## src/rtl/rf_arb_pkg.sv

```systemverilog
// Shared types and constants for the register-file write arbiter and its dump sequencer.
// Dump hardware is only built when RF_DUMP_EN is defined.
package rf_arb_pkg;

    localparam int REG_ZERO   = 0;
    localparam int REG_RA     = 31;
    localparam int LINK_SHIFT = 2;

    typedef enum logic [1:0] {
        IDLE  = 2'd0,
        DRAIN = 2'd1,
        DUMP  = 2'd2,
        DONE  = 2'd3
    } dump_state_t;

    // Winner of the single write slot on a given edge.
    typedef enum logic [2:0] {
        SRC_NONE = 3'd0,
        SRC_WB   = 3'd1,
        SRC_JBUF = 3'd2,
        SRC_JAL  = 3'd3,
        SRC_DBG  = 3'd4
    } wr_src_t;

endpackage

```

## src/rtl/rf_dump_seq.sv

```systemverilog
// Register dump sequencer: drains pending JAL work, walks every register through a read port,
// and flags WB writes that land while the walk is in progress.
module rf_dump_seq
    import rf_arb_pkg::*;
#(
    parameter int NREGS = 32,
    parameter int DW    = 32,
    parameter int AW    = 5
) (
    input  logic          i_clk,
    input  logic          i_rst_n,
    input  logic          i_dump_req,
    input  logic          i_buf_empty,
    input  logic          i_wb_we,
    input  logic          i_wb_wr,
    input  logic [DW-1:0] i_dump_rdata,
    output logic          o_fsm_idle,
    output logic [AW-1:0] o_dump_raddr,
    output logic          o_dump_valid,
    output logic [AW-1:0] o_dump_idx,
    output logic [DW-1:0] o_dump_data,
    output logic          o_dump_done,
    output logic          o_dump_dirty
);

    localparam logic [AW-1:0] LAST_IDX = AW'(NREGS - 1);

    dump_state_t   r_state;
    dump_state_t   w_next;
    logic [AW-1:0] r_idx;
    logic          r_valid;
    logic [AW-1:0] r_idx_out;
    logic [DW-1:0] r_data;
    logic          r_dirty;

    // NOTE: every combinational output gets a default first, so no path can infer a latch.
    always_comb begin
        w_next = r_state;
        case (r_state)
            IDLE:    if (i_dump_req)              w_next = DRAIN;
            DRAIN:   if (i_buf_empty && !i_wb_we) w_next = DUMP;
            DUMP:    if (r_idx == LAST_IDX)       w_next = DONE;
            DONE:                                 w_next = IDLE;
            default:                              w_next = IDLE;
        endcase
    end

    // NOTE: state is updated with non-blocking assignments so every register sees pre-edge values.
    always_ff @(posedge i_clk) begin
        if (!i_rst_n) begin
            r_state   <= IDLE;
            r_idx     <= '0;
            r_valid   <= 1'b0;
            r_idx_out <= '0;
            r_data    <= '0;
            r_dirty   <= 1'b0;
        end else begin
            r_state <= w_next;
            r_idx   <= (r_state == DUMP) ? r_idx + AW'(1) : '0;
            r_valid <= (r_state == DUMP);
            if (r_state == DUMP) begin
                r_idx_out <= r_idx;
                r_data    <= i_dump_rdata;
            end
            if (r_state == IDLE && i_dump_req)
                r_dirty <= 1'b0;
            else if (r_state == DUMP && i_wb_wr)
                r_dirty <= 1'b1;
        end
    end

    assign o_fsm_idle   = (r_state == IDLE);
    assign o_dump_raddr = (r_state == DUMP) ? r_idx : '0;
    assign o_dump_valid = r_valid;
    assign o_dump_idx   = r_idx_out;
    assign o_dump_data  = r_data;
    assign o_dump_done  = (r_state == DONE);
    assign o_dump_dirty = r_dirty;

endmodule

```

## src/rtl/rf_write_arbiter.sv

```systemverilog
// Fixed-priority arbiter (WB > JAL > debug) for the register file's single write port, with a
// one-entry JAL holding buffer. Define RF_DUMP_EN to add the register dump sequencer.
module rf_write_arbiter
    import rf_arb_pkg::*;
#(
    parameter int NREGS = 32,
    parameter int DW    = 32,
    parameter int AW    = 5
) (
    input  logic          CLK,
    input  logic          RST_N,
    input  logic          wb_we,
    input  logic [AW-1:0] wb_addr,
    input  logic [DW-1:0] wb_data,
    input  logic          jal_we,
    input  logic [DW-1:0] jal_link,
    input  logic          dbg_valid,
    output logic          dbg_ready,
    input  logic [AW-1:0] dbg_addr,
    input  logic [DW-1:0] dbg_data,
    output logic          rf_we,
    output logic [AW-1:0] rf_waddr,
    output logic [DW-1:0] rf_wdata,
    output logic          stall,
    output logic          ovf_err,
    input  logic          dump_req,
    output logic [AW-1:0] dump_raddr,
    input  logic [DW-1:0] dump_rdata,
    output logic          dump_valid,
    output logic [AW-1:0] dump_idx,
    output logic [DW-1:0] dump_data,
    output logic          dump_done,
    output logic          dump_dirty
);

    localparam logic [AW-1:0] ADDR_ZERO = AW'(REG_ZERO);
    localparam logic [AW-1:0] ADDR_RA   = AW'(REG_RA);

    logic          r_jal_buf_vld;
    logic [DW-1:0] r_jal_buf_data;
    logic          w_fsm_idle;
    logic          w_wb_wr;
    logic          w_jal_live;
    logic [DW-1:0] w_jal_data;
    logic          w_dbg_wr;
    wr_src_t       w_src;
    logic [AW-1:0] w_waddr;
    logic [DW-1:0] w_wdata;

    // Writes to register 0 never occupy the slot.
    assign w_wb_wr    = wb_we && (wb_addr != ADDR_ZERO);
    assign w_jal_live = jal_we && !stall;
    assign w_jal_data = jal_link << LINK_SHIFT;
    assign w_dbg_wr   = dbg_valid && dbg_ready && (dbg_addr != ADDR_ZERO);

    assign stall     = r_jal_buf_vld || !w_fsm_idle;
    assign dbg_ready = RST_N && w_fsm_idle && !wb_we && !jal_we && !r_jal_buf_vld;

    always_comb begin
        w_src = SRC_NONE;
        if (w_wb_wr)
            w_src = SRC_WB;
        else if (r_jal_buf_vld)
            w_src = SRC_JBUF;
        else if (w_jal_live)
            w_src = SRC_JAL;
        else if (w_dbg_wr)
            w_src = SRC_DBG;
    end

    always_comb begin
        w_waddr = '0;
        w_wdata = '0;
        case (w_src)
            SRC_WB:   begin w_waddr = wb_addr;  w_wdata = wb_data;        end
            SRC_JBUF: begin w_waddr = ADDR_RA;  w_wdata = r_jal_buf_data; end
            SRC_JAL:  begin w_waddr = ADDR_RA;  w_wdata = w_jal_data;     end
            SRC_DBG:  begin w_waddr = dbg_addr; w_wdata = dbg_data;       end
            default:  begin w_waddr = '0;       w_wdata = '0;             end
        endcase
    end

    always_ff @(posedge CLK) begin
        if (!RST_N) begin
            rf_we          <= 1'b0;
            rf_waddr       <= '0;
            rf_wdata       <= '0;
            r_jal_buf_vld  <= 1'b0;
            r_jal_buf_data <= '0;
            ovf_err        <= 1'b0;
        end else begin
            rf_we <= (w_src != SRC_NONE);
            if (w_src != SRC_NONE) begin
                rf_waddr <= w_waddr;
                rf_wdata <= w_wdata;
            end

            // A WB write to the link register supersedes an older buffered JAL.
            if (w_wb_wr && w_jal_live) begin
                r_jal_buf_vld  <= 1'b1;
                r_jal_buf_data <= w_jal_data;
            end else if (r_jal_buf_vld && (!w_wb_wr || wb_addr == ADDR_RA)) begin
                r_jal_buf_vld <= 1'b0;
            end

            if (jal_we && stall)
                ovf_err <= 1'b1;
        end
    end

`ifdef RF_DUMP_EN
    rf_dump_seq #(
        .NREGS (NREGS),
        .DW    (DW),
        .AW    (AW)
    ) u_dump_seq (
        .i_clk        (CLK),
        .i_rst_n      (RST_N),
        .i_dump_req   (dump_req),
        .i_buf_empty  (!r_jal_buf_vld),
        .i_wb_we      (wb_we),
        .i_wb_wr      (w_wb_wr),
        .i_dump_rdata (dump_rdata),
        .o_fsm_idle   (w_fsm_idle),
        .o_dump_raddr (dump_raddr),
        .o_dump_valid (dump_valid),
        .o_dump_idx   (dump_idx),
        .o_dump_data  (dump_data),
        .o_dump_done  (dump_done),
        .o_dump_dirty (dump_dirty)
    );
`else
    logic w_unused_dump;

    assign w_unused_dump = ^{dump_req, dump_rdata, (NREGS > 0)};
    assign w_fsm_idle    = 1'b1;
    assign dump_raddr    = '0;
    assign dump_valid    = 1'b0;
    assign dump_idx      = '0;
    assign dump_data     = '0;
    assign dump_done     = 1'b0;
    assign dump_dirty    = 1'b0;
`endif

endmodule

```

## config.mk

```make
export PLATFORM = asap7
export DESIGN_NAME = rf_write_arbiter
export DESIGN_NICKNAME = d
export VERILOG_FILES = /design/src/rtl/rf_arb_pkg.sv /design/src/rtl/rf_dump_seq.sv /design/src/rtl/rf_write_arbiter.sv
export SDC_FILE = /design/constraint.sdc
export NUM_CORES = 1
export LEC_CHECK = 0
export BUFFER_PORTS_ARGS = -buffer_cell BUFx2_ASAP7_75t_R
export CORE_ASPECT_RATIO = 1.4
export CORE_MARGIN = 1
export CORE_UTILIZATION = 40
export CORNER = BC
export DETAILED_ROUTE_END_ITERATION = 12
export PLACE_DENSITY = 0.83
export SLEW_MARGIN = 20
export SYNTH_ARGS = -nofsm -noshare
export SYNTH_HDL_FRONTEND = slang
export SYNTH_SLANG_ARGS = --single-unit
```

## constraint.sdc

```tcl
# times in ps, capacitances in fF
create_clock -name CLK -period 350 [get_ports CLK]
set_input_delay 35 -clock CLK [delete_from_list [all_inputs] [get_ports CLK]]
set_output_delay 35 -clock CLK [all_outputs]
set_load 2 [all_outputs]
```

==> impl_metrics.env <==
export IMPL_status="complete, no violations"
export IMPL_drt_pass1_iterations=4
export IMPL_swShare_pct=29.7
export IMPL_cp_end_kind="flop"
export IMPL_syn_to_final_growth_pct=20.1
export IMPL_drv_slew=0
export IMPL_post_cts_resized=0
export IMPL_coreArea_um2=138
export IMPL_worstHoldPathType="in -> reg"
export IMPL_min_period_ps=236
export IMPL_ant_nets=0
export IMPL_num_antenna_cells=0
export IMPL_hold_violations=0
export IMPL_grt_first_pass_wirelength_mm=2.18
export IMPL_grt_ovfl_total=0
export IMPL_start_kind="flop"
export IMPL_cts_sinks=70
export IMPL_syn_area_um2=56.8
export IMPL_clock_latency_ps=46
export IMPL_io_buffer_count=149
export IMPL_crit_arrival_ps=274
export IMPL_yosysSeqAreaShare_pct=35.9
export IMPL_cts_hold_repair_buffers=0
export IMPL_synth_flop_cell="DFFHQNx1"
export IMPL_cts_root_buf="BUFx4"
export IMPL_p_clk_share_pct=27.0
export IMPL_die_h_um=16.1
export IMPL_tightestPinTransition_ps=141
export IMPL_m2_length_um=452
export IMPL_worst_path_max_fanout=28
export IMPL_max_freq_mhz=4240
export IMPL_postCtsSetupBuffers=0
export IMPL_gp_congestion=0.536
export IMPL_finalCritPeriodShare_pct=67.4
export IMPL_critPathKind="reg -> reg"
export IMPL_htree_levels=3
export IMPL_wl_m4_um=140
export IMPL_worstPathRequired_ps=388
export IMPL_wl_m3_um=688
export IMPL_p_comb_share_pct=26.5
export IMPL_cts_tree="built"
export IMPL_crit_slowest_cell="OR3x2"
export IMPL_internal_power_uw=518
export IMPL_drc_errors=0
export IMPL_clockBufferDepth=2
export IMPL_synth_seq_cells=70
export IMPL_p_leak_uw=0.0377
export IMPL_initial_core_util_pct=41.1
export IMPL_routed_wl_mm=1.40
export IMPL_setup_viol=0
export IMPL_ir_drop_uv=3140
export IMPL_cap_violations=0
export IMPL_pin_count=230
export IMPL_ys_warn_count=1
export IMPL_power_switching_uw=219
export IMPL_post_drt_wl_per_cell_um=2.03
export IMPL_holdPathStages=2
export IMPL_async_reset_ff_share_pct=0
export IMPL_die_x_um=12.1
export IMPL_final_net_count=726
export IMPL_reg2regPathDepth=6
export IMPL_grt_use_total_pct=8.56
export IMPL_worst_clock_skew_ps=2.81
export IMPL_max_slew_margin_pct=55.9
export IMPL_tns_ps=0
export IMPL_avgSynthCellArea_um2=0.126
export IMPL_via_per_inst=6.77
export IMPL_drive_gt1_share_pct=58.8
export IMPL_synthCells=452
export IMPL_dp_hpwl_mm=1.06
export IMPL_crit_top_cell="BUFx3"
export IMPL_cts_made_buffers=9
export IMPL_path_clk_slew_ps=19
export IMPL_highest_layer="M5"
export IMPL_max_stage_delay_ps=56
export IMPL_postLayoutCellArea_um2=68.3
export IMPL_crit_chain="BUFx3, INVx2, OR3x2, BUFx3, NAND2x1, OA211x2"
export IMPL_cellPowerDensity_nw_per_um2=10800
export IMPL_drt_initial_drc_count=155
export IMPL_ys_types=24
export IMPL_grt_max_degree=58
export IMPL_die_area_um2=194
export IMPL_std_cell_rows=51
export IMPL_placedInstanceArea_um2=66.7
export IMPL_vias=4667
export IMPL_grt_pass1_vias=4741
export IMPL_seqPwrFrac_pct=46.5
export IMPL_rsz0062_at_grt="false"
area by class of cell:
class	instances	area [um2]
clock buffers	11	1.15
clock inverters	5	0.394
fillers	712	70.0
inverters	48	2.11
multi-input cells	250	27.5
flip-flops and latches	70	20.4
well taps	102	2.97
tie cells	45	1.97
repair buffers	158	11.8
state kept, by name, summed over array words and instances (netlist names):
name            cells
r_jal_buf_vld       1
rf_we               1
ovf_err             1
r_jal_buf_data     30
rf_wdata           32
rf_waddr            5
power by group through the flow:
| stage | logic, uW | registers, uW | clock network, uW |
|---|---|---|---|
| floorplan | 154 | 352 | 0 |
| global placement | 191 | 353 | 0 |
| detailed placement | 194 | 353 | 0 |
| CTS | 194 | 343 | 202 |
| global route | 204 | 344 | 210 |
| finish | 195 | 343 | 199 |
per-stage QoR:
stage / instances / setup WS, ps / hold WS (ps) / utilization [%] / total power, uW
floorplan: 496 / 161 / 35.1 / - / 506
global placement: 673 / 89.3 / 36.8 / 48.2 / 544
detailed placement: 673 / 85.6 / 36.6 / 48.2 / 547
CTS: 689 / 116 / 6.81 / 49.4 / 739
global route: 689 / 104 / 5.21 / 49.4 / 757
finish: 689 / 114 / 7.78 / 49.4 / 737
cells in the mapped netlist (all sizes together) (3+ instances only):
cell type  instances  area (um2)
OR3                6       0.525
OA21              93        9.49
AND2               8       0.700
INV               48        2.11
NOR2              30        2.62
AO222             32        5.60
BUF               83        6.81
NAND2             32        2.86
DFFHQN            70        20.4
AND4               3       0.306
OA211             35        4.08
OR5                3       0.350
cell usage in the layout, fill, tap and decap left out, types with 4 or more instances in the layout:
cell      count
TIELOx1      45
OR3x1         5
NOR2x1       30
NAND2x1      31
INVx1        47
OA211x2      35
BUFx4         9
DFFHQNx1     70
BUFx3         7
OA21x2       93
INVx3         4
BUFx2       149
AND2x2        8
AO222x2      32
kinds of logic (layout without fill, tap and decap cells):
logic type | after synthesis | after routing | synth area share, %
compound gates | 166 | 166 | 35.0
buf+inv | 131 | 222 | 15.7
flops | 70 | 70 | 35.9
other cells | 1 | 45 | 0.0769
simple gates | 84 | 84 | 13.3
worst max-delay path, delay by kind of cell (launching register included):
| kind | cells | cell delay (ps) |
|---|---|---|
| buffers and inverters | 3 | 85 |
| flip-flops | 1 | 41 |
| AND/OR/NAND/NOR | 2 | 67 |
| AO/OA/AOI/OAI | 1 | 20 |
metal layers:
| layer | vias to the layer above | track usage (%) |
|---|---|---|
| M1 | 1772 | - |
| M2 | 2419 | 16.0 |
| M3 | 355 | 17.8 |
| M4 | 121 | 3.28 |
| M5 | 0 | 4.85 |
| M6 | 0 | 0 |
| M7 | - | 0 |
path summary, 6_finish.rpt:
kind	start	end	slack, ps
max	r_jal_buf_vld$_SDFFE_PN0P_	r_jal_buf_data[15]$_SDFFE_PN0P_	114
min	jal_link[20]	r_jal_buf_data[22]$_SDFFE_PN0P_	8
max reg2reg	r_jal_buf_vld$_SDFFE_PN0P_	r_jal_buf_data[15]$_SDFFE_PN0P_	114
min reg2reg	rf_waddr[3]$_SDFFE_PN0P_	rf_waddr[3]$_SDFFE_PN0P_	38
Note: power is estimated with default switching activity, not from simulation.
